**config.mk**
```make
export PLATFORM = asap7
export DESIGN_NAME = axi_id_remap_stage
export DESIGN_NICKNAME = d
export VERILOG_FILES = /design/src/rtl/axi_id_remap_stage.sv
export SDC_FILE = /design/constraint.sdc
export NUM_CORES = 1
export LEC_CHECK = 0
export CAP_MARGIN = 15
export CORE_MARGIN = 1.5
export CORE_UTILIZATION = 41
export CORNER = BC
export DETAILED_ROUTE_END_ITERATION = 8
export DONT_BUFFER_PORTS = 1
export PLACE_DENSITY_LB_ADDON = 0.2
export SYNTH_ARGS = -nofsm -noshare
export SYNTH_HDL_FRONTEND = slang
export SYNTH_SLANG_ARGS = --single-unit
```
**constraint.sdc**
```tcl
# times in ps, capacitances in fF
create_clock -name clk_i -period 582 [get_ports clk_i]
set_input_delay 58.2 -clock clk_i [delete_from_list [all_inputs] [get_ports clk_i]]
set_output_delay 58.2 -clock clk_i [all_outputs]
set_load 2 [all_outputs]
```
**src/rtl/axi_id_remap_stage.sv**
```systemverilog
// AXI4 ID compressor: maps wide crossbar IDs onto a small set of narrow ID slots.
// Zero-latency combinational forwarding; AW/AR stall while no slot is available.

package axi_id_remap_pkg;

    typedef struct packed {
        logic [5:0]  id;
        logic [31:0] addr;
        logic [7:0]  len;
        logic [2:0]  size;
        logic [1:0]  burst;
        logic        lock;
        logic [3:0]  cache;
        logic [2:0]  prot;
        logic [3:0]  qos;
        logic [5:0]  atop;
    } slv_aw_t;

    typedef struct packed {
        logic [1:0]  id;
        logic [31:0] addr;
        logic [7:0]  len;
        logic [2:0]  size;
        logic [1:0]  burst;
        logic        lock;
        logic [3:0]  cache;
        logic [2:0]  prot;
        logic [3:0]  qos;
        logic [5:0]  atop;
    } mst_aw_t;

    typedef struct packed {
        logic [5:0]  id;
        logic [31:0] addr;
        logic [7:0]  len;
        logic [2:0]  size;
        logic [1:0]  burst;
        logic        lock;
        logic [3:0]  cache;
        logic [2:0]  prot;
        logic [3:0]  qos;
    } slv_ar_t;

    typedef struct packed {
        logic [1:0]  id;
        logic [31:0] addr;
        logic [7:0]  len;
        logic [2:0]  size;
        logic [1:0]  burst;
        logic        lock;
        logic [3:0]  cache;
        logic [2:0]  prot;
        logic [3:0]  qos;
    } mst_ar_t;

    typedef struct packed {
        logic [31:0] data;
        logic [3:0]  strb;
        logic        last;
    } w_t;

    typedef struct packed {
        logic [5:0] id;
        logic [1:0] resp;
    } slv_b_t;

    typedef struct packed {
        logic [1:0] id;
        logic [1:0] resp;
    } mst_b_t;

    typedef struct packed {
        logic [5:0]  id;
        logic [31:0] data;
        logic [1:0]  resp;
        logic        last;
    } slv_r_t;

    typedef struct packed {
        logic [1:0]  id;
        logic [31:0] data;
        logic [1:0]  resp;
        logic        last;
    } mst_r_t;

    typedef struct packed {
        slv_aw_t aw;
        logic    aw_valid;
        w_t      w;
        logic    w_valid;
        logic    b_ready;
        slv_ar_t ar;
        logic    ar_valid;
        logic    r_ready;
    } slv_req_t;

    typedef struct packed {
        logic    aw_ready;
        logic    ar_ready;
        logic    w_ready;
        slv_b_t  b;
        logic    b_valid;
        slv_r_t  r;
        logic    r_valid;
    } slv_resp_t;

    typedef struct packed {
        mst_aw_t aw;
        logic    aw_valid;
        w_t      w;
        logic    w_valid;
        logic    b_ready;
        mst_ar_t ar;
        logic    ar_valid;
        logic    r_ready;
    } mst_req_t;

    typedef struct packed {
        logic    aw_ready;
        logic    ar_ready;
        logic    w_ready;
        mst_b_t  b;
        logic    b_valid;
        mst_r_t  r;
        logic    r_valid;
    } mst_resp_t;

endpackage

// One direction's slot table plus the IDLE/HOLD FSM that pins the slot of a stalled request.
// Availability is purely registered state, so a freed slot becomes allocatable one cycle later.
module axi_id_remap_table #(
    parameter int unsigned SlvIdWidth   = 6,
    parameter int unsigned MaxUniqIds   = 4,
    parameter int unsigned MaxTxnsPerId = 8,
    localparam int unsigned IdxW = (MaxUniqIds > 1) ? $clog2(MaxUniqIds) : 1,
    localparam int unsigned CntW = $clog2(MaxTxnsPerId + 1)
) (
    input  logic                  clk_i,
    input  logic                  rst_i,
    input  logic                  req_vld,
    input  logic [SlvIdWidth-1:0] req_id,
    input  logic                  req_rdy,
    output logic                  avail,
    output logic [IdxW-1:0]       sel_idx,
    input  logic                  rsp_hs,
    input  logic                  rsp_dec,
    input  logic [IdxW-1:0]       rsp_idx,
    output logic [SlvIdWidth-1:0] rsp_slv_id
);

    typedef enum logic {IDLE, HOLD} state_e;

    state_e                state_q, state_d;
    logic [IdxW-1:0]       hold_idx_q, hold_idx_d;
    logic [MaxUniqIds-1:0] vld_q;
    logic [SlvIdWidth-1:0] sid_q [MaxUniqIds];
    logic [CntW-1:0]       cnt_q [MaxUniqIds];

    logic                  hit, any_free, alloc;
    logic [IdxW-1:0]       hit_idx, free_idx;
    logic [MaxUniqIds-1:0] inc_vec, dec_vec, pin_vec;

    // Descending scan so the lowest index wins for both the match and the free search.
    always_comb begin
        hit      = 1'b0;
        hit_idx  = '0;
        any_free = 1'b0;
        free_idx = '0;
        for (int i = MaxUniqIds - 1; i >= 0; i--) begin
            if (vld_q[i] && (sid_q[i] == req_id)) begin
                hit     = 1'b1;
                hit_idx = IdxW'(i);
            end
            if (!vld_q[i]) begin
                any_free = 1'b1;
                free_idx = IdxW'(i);
            end
        end
    end

    always_comb begin
        state_d    = state_q;
        hold_idx_d = hold_idx_q;
        avail      = 1'b0;
        sel_idx    = '0;
        case (state_q)
            IDLE: begin
                avail   = hit ? (cnt_q[hit_idx] != CntW'(MaxTxnsPerId)) : any_free;
                sel_idx = hit ? hit_idx : free_idx;
                if (req_vld && avail && !req_rdy) begin
                    state_d    = HOLD;
                    hold_idx_d = sel_idx;
                end
            end
            HOLD: begin
                avail   = 1'b1;
                sel_idx = hold_idx_q;
                if (req_vld && req_rdy) begin
                    state_d = IDLE;
                end
            end
        endcase
    end

    assign alloc      = req_vld && avail && req_rdy;
    assign rsp_slv_id = sid_q[rsp_idx];

    // A slot is pinned from the cycle it first stalls, so a same-cycle free cannot release it.
    always_comb begin
        inc_vec = '0;
        dec_vec = '0;
        pin_vec = '0;
        for (int i = 0; i < MaxUniqIds; i++) begin
            inc_vec[i] = alloc && (sel_idx == IdxW'(i));
            dec_vec[i] = rsp_dec && (rsp_idx == IdxW'(i));
            pin_vec[i] = (state_d == HOLD) && (hold_idx_d == IdxW'(i));
        end
    end

    always_ff @(posedge clk_i) begin
        if (rst_i) begin
            state_q    <= IDLE;
            hold_idx_q <= '0;
            vld_q      <= '0;
            for (int i = 0; i < MaxUniqIds; i++) begin
                sid_q[i] <= '0;
                cnt_q[i] <= '0;
            end
        end else begin
            state_q    <= state_d;
            hold_idx_q <= hold_idx_d;
            for (int i = 0; i < MaxUniqIds; i++) begin
                if (inc_vec[i]) begin
                    vld_q[i] <= 1'b1;
                    sid_q[i] <= req_id;
                end else if (dec_vec[i] && (cnt_q[i] == CntW'(1)) && !pin_vec[i]) begin
                    vld_q[i] <= 1'b0;
                end
                if (inc_vec[i] && !dec_vec[i]) begin
                    cnt_q[i] <= cnt_q[i] + CntW'(1);
                end else if (!inc_vec[i] && dec_vec[i]) begin
                    cnt_q[i] <= cnt_q[i] - CntW'(1);
                end
            end
        end
    end

    assert property (@(posedge clk_i) disable iff (rst_i) rsp_hs |-> vld_q[rsp_idx]);
    assert property (@(posedge clk_i) disable iff (rst_i) rsp_dec |-> (cnt_q[rsp_idx] != '0));

endmodule

// Top: write and read tables around a straight AXI4 pass-through with ID rewriting.
// W passes untouched; every valid/ready toward either side is forced low during reset.
module axi_id_remap_stage #(
    parameter int unsigned SlvIdWidth   = 6,
    parameter int unsigned MstIdWidth   = 2,
    parameter int unsigned MaxUniqIds   = 4,
    parameter int unsigned MaxTxnsPerId = 8,
    parameter type slv_req_t  = axi_id_remap_pkg::slv_req_t,
    parameter type slv_resp_t = axi_id_remap_pkg::slv_resp_t,
    parameter type mst_req_t  = axi_id_remap_pkg::mst_req_t,
    parameter type mst_resp_t = axi_id_remap_pkg::mst_resp_t
) (
    input  logic      clk_i,
    input  logic      rst_i,
    input  slv_req_t  slv_req_i,
    output slv_resp_t slv_resp_o,
    output mst_req_t  mst_req_o,
    input  mst_resp_t mst_resp_i
);

    localparam int unsigned IdxW = (MaxUniqIds > 1) ? $clog2(MaxUniqIds) : 1;

    logic                  aw_req_vld, ar_req_vld, aw_avail, ar_avail;
    logic                  b_hs, r_hs, r_dec;
    logic [IdxW-1:0]       aw_idx, ar_idx;
    logic [SlvIdWidth-1:0] b_slv_id, r_slv_id;

    assign aw_req_vld = slv_req_i.aw_valid && !rst_i;
    assign ar_req_vld = slv_req_i.ar_valid && !rst_i;
    assign b_hs       = mst_resp_i.b_valid && slv_req_i.b_ready && !rst_i;
    assign r_hs       = mst_resp_i.r_valid && slv_req_i.r_ready && !rst_i;
    assign r_dec      = r_hs && mst_resp_i.r.last;

    axi_id_remap_table #(
        .SlvIdWidth   (SlvIdWidth),
        .MaxUniqIds   (MaxUniqIds),
        .MaxTxnsPerId (MaxTxnsPerId)
    ) i_wr_table (
        .clk_i      (clk_i),
        .rst_i      (rst_i),
        .req_vld    (aw_req_vld),
        .req_id     (slv_req_i.aw.id),
        .req_rdy    (mst_resp_i.aw_ready),
        .avail      (aw_avail),
        .sel_idx    (aw_idx),
        .rsp_hs     (b_hs),
        .rsp_dec    (b_hs),
        .rsp_idx    (mst_resp_i.b.id[IdxW-1:0]),
        .rsp_slv_id (b_slv_id)
    );

    axi_id_remap_table #(
        .SlvIdWidth   (SlvIdWidth),
        .MaxUniqIds   (MaxUniqIds),
        .MaxTxnsPerId (MaxTxnsPerId)
    ) i_rd_table (
        .clk_i      (clk_i),
        .rst_i      (rst_i),
        .req_vld    (ar_req_vld),
        .req_id     (slv_req_i.ar.id),
        .req_rdy    (mst_resp_i.ar_ready),
        .avail      (ar_avail),
        .sel_idx    (ar_idx),
        .rsp_hs     (r_hs),
        .rsp_dec    (r_dec),
        .rsp_idx    (mst_resp_i.r.id[IdxW-1:0]),
        .rsp_slv_id (r_slv_id)
    );

    always_comb begin
        mst_req_o  = '0;
        slv_resp_o = '0;

        mst_req_o.aw.id     = MstIdWidth'(aw_idx);
        mst_req_o.aw.addr   = slv_req_i.aw.addr;
        mst_req_o.aw.len    = slv_req_i.aw.len;
        mst_req_o.aw.size   = slv_req_i.aw.size;
        mst_req_o.aw.burst  = slv_req_i.aw.burst;
        mst_req_o.aw.lock   = slv_req_i.aw.lock;
        mst_req_o.aw.cache  = slv_req_i.aw.cache;
        mst_req_o.aw.prot   = slv_req_i.aw.prot;
        mst_req_o.aw.qos    = slv_req_i.aw.qos;
        mst_req_o.aw.atop   = slv_req_i.aw.atop;
        mst_req_o.aw_valid  = aw_req_vld && aw_avail;
        slv_resp_o.aw_ready = !rst_i && mst_resp_i.aw_ready && aw_avail;

        mst_req_o.ar.id     = MstIdWidth'(ar_idx);
        mst_req_o.ar.addr   = slv_req_i.ar.addr;
        mst_req_o.ar.len    = slv_req_i.ar.len;
        mst_req_o.ar.size   = slv_req_i.ar.size;
        mst_req_o.ar.burst  = slv_req_i.ar.burst;
        mst_req_o.ar.lock   = slv_req_i.ar.lock;
        mst_req_o.ar.cache  = slv_req_i.ar.cache;
        mst_req_o.ar.prot   = slv_req_i.ar.prot;
        mst_req_o.ar.qos    = slv_req_i.ar.qos;
        mst_req_o.ar_valid  = ar_req_vld && ar_avail;
        slv_resp_o.ar_ready = !rst_i && mst_resp_i.ar_ready && ar_avail;

        mst_req_o.w         = slv_req_i.w;
        mst_req_o.w_valid   = !rst_i && slv_req_i.w_valid;
        slv_resp_o.w_ready  = !rst_i && mst_resp_i.w_ready;

        slv_resp_o.b.id     = b_slv_id;
        slv_resp_o.b.resp   = mst_resp_i.b.resp;
        slv_resp_o.b_valid  = !rst_i && mst_resp_i.b_valid;
        mst_req_o.b_ready   = !rst_i && slv_req_i.b_ready;

        slv_resp_o.r.id     = r_slv_id;
        slv_resp_o.r.data   = mst_resp_i.r.data;
        slv_resp_o.r.resp   = mst_resp_i.r.resp;
        slv_resp_o.r.last   = mst_resp_i.r.last;
        slv_resp_o.r_valid  = !rst_i && mst_resp_i.r_valid;
        mst_req_o.r_ready   = !rst_i && slv_req_i.r_ready;
    end

    assert property (@(posedge clk_i) disable iff (rst_i) slv_req_i.aw_valid |-> (slv_req_i.aw.atop == '0));

endmodule

```
### Yosys cells after proc, flatten, opt, wreduce, memory -nomap -nowiden

Memories as Yosys holds them, arrays and structs flattened.
Cells that the tools add are included.

* bits in writable memories: 80
* bits of input ports: 222
* register bits: 14
* logic and storage cells: 398
* memories kept: 4
* bits in latches: 0
* output and inout port bits: 220
* bits in read-only memories: 0

Memories
* i_rd_table.sid_q: words 4, bits a word 6, rd ports 5, clocked after memory_dff 0, wr ports 4, line 157 `logic [SlvIdWidth-1:0] sid_q [MaxUniqIds];`
* i_wr_table.sid_q: words 4, bits a word 6, rd ports 5, clocked after memory_dff 0, wr ports 4, line 157
* i_rd_table.cnt_q: words 4, bits a word 4, rd ports 5, clocked after memory_dff 0, wr ports 4, line 158 `logic [CntW-1:0] cnt_q [MaxUniqIds];`
* i_wr_table.cnt_q: words 4, bits a word 4, rd ports 5, clocked after memory_dff 0, wr ports 4, line 158

* mux-type cells: 172
* eq/ne operators: 36
* magnitude comparators: 0
* $add $sub $neg: 16
* reduce and logical (&&, ||, !) cells: 132
* divide/modulo/power cells: 0
* shift-type cells: 0
* multiply operators: 0
* bitwise gates (word level): 26

Operator list (count)
* $mux W1: 120
* $logic_and A1 B1 Y1: 91
* $mux W4: 16
* $eq A6 B6 Y1: 8
* $mux W6: 8
* $mux W2: 22
* $add A4 B1 Y4 const B: 8
* $eq A4 B1 Y1 const B: 8
* $sub A4 B1 Y4 const B: 8
* $logic_not A1 Y1: 27
* $eq A2 B2 Y1 const B: 12
* $or A1 B1 Y1: 24
* $reduce_bool A2 Y1: 8
* $eq A2 B1 Y1 const B: 6
* $logic_not A2 Y1: 6
* $ne A4 B4 Y1 const B: 2
* $pmux W1 S2: 4
* $pmux W2 S2: 2
* $not A1 Y1: 2

### Longest topological paths before layout

Gate-level depths: netlist (run 1).
An unclocked memory read counts as a cell.

* word-level depth: 20
* mapped depth: 12
* gate-level depth less buffers: 10

### By module

From an unflattened synthesis (run 1), not the netlist that was laid out.

* cell total of the unflattened synthesis: 1037
* area, all modules: 116.669 µm²

Modules (own cells, without submodules)
* axi_id_remap_table at i_rd_table: instances 1, cells each 416, sequential area each 13.705 µm², area an instance 50.388 µm²
* axi_id_remap_table at i_wr_table: instances 1, cells each 410, sequential area each 13.705 µm², area an instance 50.155 µm²
* axi_id_remap_stage: instances 1, cells each 211, sequential area each 0.000 µm², area an instance 16.125 µm²

### Least setup slack after synthesis (run 1)

Ideal clock, no wire load.

* path type: input-to-reg
* start: input port slv_req_i[169] (netlist bit)
* end: memory i_wr_table.cnt_q[0][3] (netlist bit)
* slack: 255.4 ps
* setup time: 15.1 ps
* buffers on the path: 2
* required time: 566.9 ps
* stages on the path: 12
* arrival: 311.5 ps
* cells stage by stage: BUFx3 -> XNOR2x2 -> OR3x1 -> OR2x2 -> OA211x2 -> OAI21x1 -> INVx3 -> OR4x1 -> BUFx3 -> NAND2x1 -> OA211x2 -> AO21x2

RTL lines
* from (decl): line 268 `input slv_req_t slv_req_i,`
* to (decl): line 158

==> out/results.tsv, run 1 <==
metric	value	unit
cts_hold_buffers	0	
ir_worst_vdd	1420	uV
slew-limit-headroom	0.510	
setup_viol	0	
grt_util_all_layers	0.0679	
dominantRegCellSynth	DFFHQNx1	
clk-insertion-delay-late	52	ps
avgRoutedWirePerCell	2.57	um
ant_nets	0	
final.period_utilization	0.652	
ys.warnings.count	1	
worst_ep_arrival_time	422	ps
power_per_cell_area	5470	mW/mm^2
rows	61	
floorplan.initialDensity	0.415	
number_of_post_cts_setup_repair_buffers	0	
async_reset_ff_frac	0	
filler_cell_count	1296	
cell_taking_the_most_area_after_synthesis	DFFHQNx1	
total_leakage_power	0.0659	uW
sort_of_element_at_the_end_of_the_critical_path	flop	
post_route_cells_drive_above_1_share	0.255	
clkSinkCount	94	
crit_path_max_fanout	20	
total_count_of_max_transition_violations_in_the_final_report	0	
insertedDiodeCount	0	
clkTransAtPathRegs	27	ps
ys_types	42	
htree_levels	3	
yosysSeqAreaShare	0.242	
grt_pass1_wl	3440	um
hold_viol	0	
setup-tns-final	0	ps
core	273	um^2
viasPerCell	8.54	
maxClockFrequency	2630	MHz
max_slew.worst_pin.slew	157	ps
totalWireLength	2270	um
via_count_of_the_first_global_routing_pass	6716	
netlist.area_leader.share	0.242	
drv_cap	0	
fin_nets	979	
worstHoldPathType	input port to flop	
drt-initial-drc-count	181	
setup.worst_path.class	flop to flop	
detailed_place.area	97.5	um^2
summed_area_of_non_filler_cells_in_the_final_layout	99.6	um^2
tritoncts	built	
synth-seq-cells	94	
tritoncts_buffers	9	
numPortBuffers	0	
post-dp-hpwl	1660	um
grt_remaining_overflow	0	
die_width	19.6	um
layout-area-overhead-vs-synth	-12.0	%
minimum_clock_period_after_layout	380	ps
dr_total_vias	7546	
synth.top_cells.by_area	DFFHQNx1 (24%), BUFx2 (16%), OAI21x1 (6.5%)	
synthesis.nets	1226	
syn_area	113	um^2
setup.worst_path.start_class	flop	
clockBufferDepth	2	
cell_count_after_synthesis	1004	
cts-root-buf	BUFx4	
num_io_pins	442	
status	completed	
postCtsResizedCells	0	
first_pass_iters	4	
gpl.final_weighted_congestion	0.569	
crit_required	624	ps
design.die.area	385	um^2
post_synth.cell_area_avg	0.113	um^2
finalClockSkew	5.69	ps
rsz0062_at_grt	no	
chipHeight	19.6	um
drc_violation_count_after_routing	0	
grt_max_degree	66	
## registers in the layout (all words and copies together), names as in the netlist
register and flops:
i_rd_table.cnt_q 16, i_rd_table.hold_idx_q 2, i_rd_table.sid_q 24, i_rd_table.state_q 1
i_rd_table.vld_q 4, i_wr_table.cnt_q 16, i_wr_table.hold_idx_q 2, i_wr_table.sid_q 24
i_wr_table.state_q 1, i_wr_table.vld_q 4
## report_power, final
part	total, uW	switching (uW)	internal [uW]
sequential	289	23.5	266
combinational	106	50.2	55.2
clock	150	99.1	50.8
## metrics by stage
step / hold slack, ps / instances / setup slack, ps / utilization / power, uW
6_report: 6.02 / 884 / 202 / 0.365 / 545
5_1_grt: 3.52 / 884 / 191 / 0.365 / 561
4_1_cts: 4.93 / 884 / 202 / 0.365 / 548
3_5_place_dp: 42.6 / 868 / 196 / 0.357 / 404
3_3_place_gp: 42.4 / 868 / 203 / 0.357 / 403
2_1_floorplan: 40.7 / 1004 / 255 / - / 453
## synthesized netlist by cell type (5+ instances only)
master / number
BUFx3: 9
OAI21x1: 63
XNOR2x1: 10
DFFHQNx1: 94
INVx1: 67
AOI21x1: 9
AND4x1: 18
NAND2x1: 42
AOI211x1: 5
OA21x2: 56
NOR2x1: 37
AND3x1: 57
OA211x2: 24
OR5x1: 8
OR2x2: 21
AO32x1: 11
AND5x1: 9
NAND3x1: 11
NOR3x1: 5
BUFx2: 244
XOR2x2: 33
OR4x1: 19
OA22x2: 6
AO21x1: 65
OR3x1: 20
AND2x2: 20
## worst max-delay path, cell delays in order (launching register included)
cell and delay, ps:
DFFHQNx1 51, XNOR2x1 21, OR4x1 35, OR2x2 25, OA211x2 33, OAI21x1 20
INVx3 13, OR4x1 76, NAND2x1 51, OA211x2 28, AO21x2 12
## worst paths after layout
path,start,to,slack (ps),cells after the start
max reg2reg,i_wr_table.sid_q[0][2],i_wr_table.cnt_q[0][3],202,10
min reg2reg,i_rd_table.cnt_q[3][3],i_rd_table.cnt_q[3][3],43,1
min,slv_req_i[170],i_wr_table.sid_q[2][2],6,1
max,i_wr_table.sid_q[0][2],i_wr_table.cnt_q[0][3],202,10
## placed cells by master (no fill, tap or decap), drive strengths merged, types with 6 or more instances in the layout
cell / Yosys / final
DFFHQN: 94 / 94
INV: 71 / 75
AO21: 67 / 67
OAI21: 63 / 63
AND3: 57 / 57
OA21: 56 / 56
NAND2: 42 / 42
NOR2: 37 / 37
XOR2: 36 / 36
OA211: 24 / 24
OR2: 21 / 21
OR3: 20 / 20
AND2: 20 / 20
OR4: 20 / 20
AND4: 18 / 18
XNOR2: 14 / 14
NAND3: 11 / 11
AO32: 11 / 11
BUF: 259 / 11
AOI21: 9 / 9
AND5: 9 / 9
OR5: 8 / 8
OA22: 6 / 6
## logic make-up (layout without fill, tap and decap cells)
kind of cell | count (synthesis) | after routing | share of synthesized area
XOR/XNOR | 50 | 50 | 0.0725
AO/OA/AOI/OAI | 262 | 262 | 0.259
flip-flops | 94 | 94 | 0.242
AND/OR/NAND/NOR | 268 | 268 | 0.227
buffers and inverters | 330 | 88 | 0.199
## cell type report
class | instances | area (um^2) | share of cell area
multi-input combinational | 580 | 63.3 | 0.635
sequential | 94 | 27.4 | 0.275
tap | 122 | 3.56 | 0.0357
inverter | 71 | 3.19 | 0.0321
clock inverter | 6 | 1.06 | 0.0107
clock buffer | 10 | 1.04 | 0.0104
timing repair buffer | 1 | 0.0875 | 0.000878
## metal layers
metal / GRT usage / vias up / part of all wire / wire length (um)
M1: - / 2736 / - / -
M2: 0.159 / 3957 / 0.40 / 916
M3: 0.128 / 492 / 0.44 / 998
M4: 0.0165 / 291 / 0.087 / 198
M5: 0.0214 / 70 / 0.054 / 122
M6: 0.0119 / 0 / 0.017 / 38
M7: 0 / - / 0 / 0
Note: power is estimated with default switching activity, not from simulation.
==> inputs of run 2 (changes only) <==
==> constraint.sdc (replaced) <==
# times in ps, capacitances in fF
create_clock -name clk_i -period 360 [get_ports clk_i]
set_input_delay 36 -clock clk_i [delete_from_list [all_inputs] [get_ports clk_i]]
set_output_delay 36 -clock clk_i [all_outputs]
set_load 2 [all_outputs]
==> run 2 against run 1 <==
Net effect: setup slack lost 170 ps; count of clock-buffer cells in the layout grew 1; non-clock buffer count grew 30; global-route usage grew 0.34 points; register-to-register slack lost 170 ps; clock power grew 99%; sequential cell count is the same; total power grew 74%; core utilization grew 0.98 points; sequential power grew 62%; critical path type unchanged.
==> out/results.tsv, run 2 (synthesis gave the netlist of run 1 again) <==
metric	value	unit
clkTransAtPathRegs	26	ps
insertedDiodeCount	0	
detailed_place.area	98.6	um^2
clkSinkCount	94	
first_pass_iters	4	
m3WireLength	1040	um
fin_nets	1009	
clockBufferDepth	2	
power_per_cell_area	9250	mW/mm^2
slew-limit-headroom	0.565	
crit_path_max_fanout	11	
total_count_of_max_transition_violations_in_the_final_report	0	
summed_area_of_non_filler_cells_in_the_final_layout	102	um^2
number_of_post_cts_setup_repair_buffers	0	
gpl.final_weighted_congestion	0.589	
grt_pass1_wl	3560	um
crit_end	i_wr_table.cnt_q[1][1]	
reg2reg_depth	10	
startpoint_of_the_lowest_slack_register_to_register_path	i_wr_table.sid_q[0][3]	
worst_ep_arrival_time	364	ps
design.die.area	385	um^2
placedCellCount	880	
num_io_pins	442	
r2r_setup_slack	35	ps
filler_cell_count	1281	
whs_path_depth	2	
final.period_utilization	0.904	
die_width	19.6	um
status	completed	
cts_hold_buffers	14	
setup.worst_path.start_class	flop	
worstHoldPathType	input port to flop	
viasPerCell	8.54	
timing.final.ws_setup	34.6	ps
rows	61	
post_route_cells_drive_above_1_share	0.282	
m4_wirelength	205	um
totalWireLength	2390	um
numPortBuffers	0	
floorplan.initialDensity	0.415	
via_count_of_the_first_global_routing_pass	6787	
hold_viol	0	
reg_top3	i_rd_table.sid_q: 24 flops, i_wr_table.sid_q: 24 flops	
sort_of_element_at_the_end_of_the_critical_path	flop	
tritoncts_buffers	9	
dr_total_vias	7794	
place_ws	37.7	ps
layout-area-overhead-vs-synth	-9.69	%
power	946	uW
post-dp-hpwl	1680	um
chipHeight	19.6	um
drt-initial-drc-count	187	
core	273	um^2
grt_max_degree	63	
grt_remaining_overflow	0	
critical_path.startpoint	i_wr_table.sid_q[0][3]	
setup_viol	0	
route.layer.m2.wl	972	um
cts-root-buf	BUFx4	
layout.cells.most_common	DFFHQNx1	
ant_nets	0	
finalClockSkew	5.21	ps
grt_util_all_layers	0.0713	
avgRoutedWirePerCell	2.62	um
minimum_clock_period_after_layout	325	ps
worst_r2r_endpoint	i_wr_table.cnt_q[1][1]	
clk-insertion-delay-late	52	ps
drc_violation_count_after_routing	0	
hp-start	slv_req_i[173]	
ir_worst_vdd	2400	uV
max_slew.worst_pin.slew	139	ps
maxClockFrequency	3070	MHz
crit_required	398	ps
tritoncts	built	
setup.worst_path.class	flop to flop	
rsz0062_at_grt	no	
layoutNonFillerInstCount	913	
setup-tns-final	0	ps
htree_levels	3	
layout.cells.most_common_list	DFFHQNx1 (94), INVx1 (67), AO21x1 (65)	
postCtsResizedCells	0	
total_leakage_power	0.0688	uW
drv_cap	0	
==> run 2: cell types whose count changed in the layout (fill, tap and decap cells not counted) <==
cell          previous run  this run
BUFx3                    1        13
CKINVDCx5p33             1         0
INVx3                    3         4
BUFx2                    0        18
BUFx24                   0         2
INVx5                    2         0
BUFx4f                   1         0
==> run 2: final cells by class <==
type | count | area, um^2 | share of cell area
Multi-Input combinational cell | 580 | 63.3 | 0.619
Sequential cell | 94 | 27.4 | 0.268
Tap cell | 122 | 3.56 | 0.0348
Inverter | 71 | 3.19 | 0.0312
Timing Repair Buffer | 31 | 2.45 | 0.0239
Clock buffer | 11 | 1.79 | 0.0175
Clock inverter | 4 | 0.612 | 0.00599
==> run 2: how the worst min path moves through the flow <==
stage,to,slack [ps]
floorplan,i_rd_table.cnt_q[3][3],41
global route,i_rd_table.sid_q[2][4],0.4
global placement,i_wr_table.sid_q[2][2],41
finish,i_wr_table.sid_q[2][5],2
CTS,i_rd_table.sid_q[0][5],0.5
detailed placement,i_wr_table.sid_q[2][2],41
==> run 2: per-layer routing <==
| layer | share of wire | track usage |
|---|---|---|
| M7 | 0 | 0 |
| M3 | 0.43 | 0.132 |
| M6 | 0.016 | 0.0119 |
| M5 | 0.059 | 0.0243 |
| M4 | 0.086 | 0.0158 |
| M2 | 0.41 | 0.170 |
==> run 2: where the power goes <==
group,internal (uW),switching (uW),total [uW]
clock network,143,156,299
logic,93.0,87.2,180
registers,429,37.7,467
==> run 2: metrics by stage <==
stage                util  hold WS (ps)
detailed placement  0.361          41.0
global route        0.375         0.410
CTS                 0.374         0.542
floorplan               -          40.7
finish              0.375          1.95
global placement    0.361          41.0
==> run 2: worst max-delay path, stage by stage (launching register included) <==
cell	delay [ps]
DFFHQNx1	51
XNOR2x1	20
OR4x1	35
OR2x2	25
OA211x2	33
OAI21x1	19
INVx3	13
OR4x2	47
XNOR2x2	30
OA211x2	24
OAI21x1	9
==> inputs of run 3 (changes only) <==
--- a/config.mk
+++ b/config.mk
@@ -7,7 +7,7 @@
 export LEC_CHECK = 0
 export CAP_MARGIN = 15
 export CORE_MARGIN = 1.5
-export CORE_UTILIZATION = 41
+export CORE_UTILIZATION = 45
 export CORNER = BC
 export DETAILED_ROUTE_END_ITERATION = 8
 export DONT_BUFFER_PORTS = 1
==> run 3 against run 2 <==
Net effect: hold slack better by 1.3 ps; clock power is 8.0% higher; design area is 0.29% higher; via count is 1.6% lower; combinational power hardly changed; global-route usage is 0.57 points higher; die area is 7.6% lower.
==> out/results.tsv, run 3 (synthesis gave the netlist of run 1 again) <==
metric	value	unit
status	completed	
clockBufferDepth	2	
setup.worst_path.class	flop to flop	
tritoncts	built	
postCtsResizedCells	0	
hold_viol	0	
filler_cell_count	1224	
slew-limit-headroom	0.677	
finalClockSkew	4.99	ps
die_width	18.9	um
timing.final.ws_setup	30.3	ps
ant_nets	0	
chipHeight	18.9	um
htree_levels	3	
tritoncts_buffers	9	
power	971	uW
drv_cap	0	
num_io_pins	442	
reg_top3	i_rd_table.sid_q: 24 flops, i_wr_table.sid_q: 24 flops	
path_cells	XNOR2x1 > OR4x1 > OR2x2 > OA211x2 > OAI21x1 > INVx3 > OR4x1 > OR5x1 > OA211x2 > AO21x2	
rows	58	
cts-root-buf	BUFx4	
multiInputGateArea	63.3	um^2
power_frac_seq	0.481	
layout.cells.most_common_list	DFFHQNx1 (94), INVx1 (67), AO21x1 (65)	
total_leakage_power	0.0690	uW
floorplan.initialDensity	0.457	
grt_pass1_wl	3620	um
power_per_cell_area	9470	mW/mm^2
grt_remaining_overflow	0	
clk-insertion-delay-late	51	ps
critical_path.slowest_cell	DFFHQNx1	
first_pass_iters	4	
m3WireLength	1090	um
sort_of_element_at_the_end_of_the_critical_path	flop	
maxClockFrequency	3030	MHz
switch_share	0.294	
worstHoldPathType	input port to flop	
max_slew.worst_pin.slew	103	ps
clkTransAtPathRegs	26	ps
crit_required	411	ps
cts_hold_buffers	15	
crit_path_max_fanout	8	
core	248	um^2
route.layer.m2.wl	939	um
setup-tns-final	0	ps
totalWireLength	2390	um
layout.cells.most_common	DFFHQNx1	
ir_worst_vdd	3140	uV
insertedDiodeCount	0	
drc_violation_count_after_routing	0	
intPower	685	uW
clkSinkCount	94	
worst_ep_arrival_time	381	ps
grt_util_all_layers	0.0770	
fin_hold_ws	3.23	ps
share_clk_of_total_power	0.333	
total_count_of_max_transition_violations_in_the_final_report	0	
drt-initial-drc-count	185	
setup_viol	0	
numPortBuffers	0	
cpPeakStageDelay	51	ps
register_area	27.4	um^2
dr_total_vias	7668	
m4_wirelength	212	um
grt_max_degree	57	
number_of_post_cts_setup_repair_buffers	0	
setup.worst_path.start_class	flop	
post_route_cells_drive_above_1_share	0.283	
final.period_utilization	0.916	
post-dp-hpwl	1670	um
via_count_of_the_first_global_routing_pass	6891	
rsz0062_at_grt	no	
switchingPower	286	uW
fin_nets	1009	
avgRoutedWirePerCell	2.64	um
minimum_clock_period_after_layout	330	ps
design.die.area	356	um^2
place_ws	29.5	ps
viasPerCell	8.44	
comb_power_share	0.186	
layout-area-overhead-vs-synth	-9.43	%
gpl.final_weighted_congestion	0.607	
==> run 3: cell types whose count changed in the layout (fill, tap and decap cells not counted), sizes merged <==
cell     before  now
BUF          42   43
INV          74   73
CKINVDC       1    2
==> run 3: worst max-delay path: cells and delay by family (launching register included) <==
kind / cells / cell delay, ps
and+or+nand+nor: 4 / 144
AOI/OAI and AO/OA: 4 / 100
DFF: 1 / 51
xor gates and xnor gates: 1 / 20
buffers and inverters: 1 / 12
==> run 3: power by group through the flow <==
| stage | clock network, uW | logic [uW] | registers, uW |
|---|---|---|---|
| 2_1_floorplan | 0 | 263 | 469 |
| 3_3_place_gp | 0 | 170 | 482 |
| 3_5_place_dp | 0 | 171 | 483 |
| 4_1_cts | 327 | 180 | 467 |
| 5_1_grt | 339 | 189 | 469 |
| 6_report | 323 | 181 | 467 |
==> run 3: metal layers <==
metal	global-route usage	part of all wire	vias up
M1	-	-	2795
M2	0.182	0.39	4067
M3	0.147	0.46	384
M4	0.0129	0.089	352
M5	0.0273	0.053	70
M6	0.0104	0.010	0
M7	0	0	-
==> run 3: path summary, 6_finish.rpt <==
kind	startpoint	end	slack [ps]	cells past startpoint
setup / recovery	i_wr_table.sid_q[0][2]	i_wr_table.cnt_q[0][3]	30	10
hold / removal	rst_i	i_rd_table.cnt_q[0][2]	3	2
setup reg to reg	i_wr_table.sid_q[0][2]	i_wr_table.cnt_q[0][3]	30	10
hold reg to reg	i_rd_table.cnt_q[3][3]	i_rd_table.cnt_q[3][3]	43	1
==> run 3: layout make-up <==
type / instances / share of cell area
clock buffer: 12 / 0.0198
clock inverter: 4 / 0.00839
inverter: 71 / 0.0311
multi-input combinational: 580 / 0.617
sequential: 94 / 0.267
tap: 116 / 0.0330
timing repair buffer: 31 / 0.0237
==> run 3: metrics by stage <==
step           cells  utilization  instance area, um^2
6_report         908        0.414                  103
5_1_grt          908        0.414                  103
4_1_cts          904        0.413                  102
3_5_place_dp     873        0.397                 98.3
3_3_place_gp     873        0.397                 98.3
2_1_floorplan   1004            -                  113
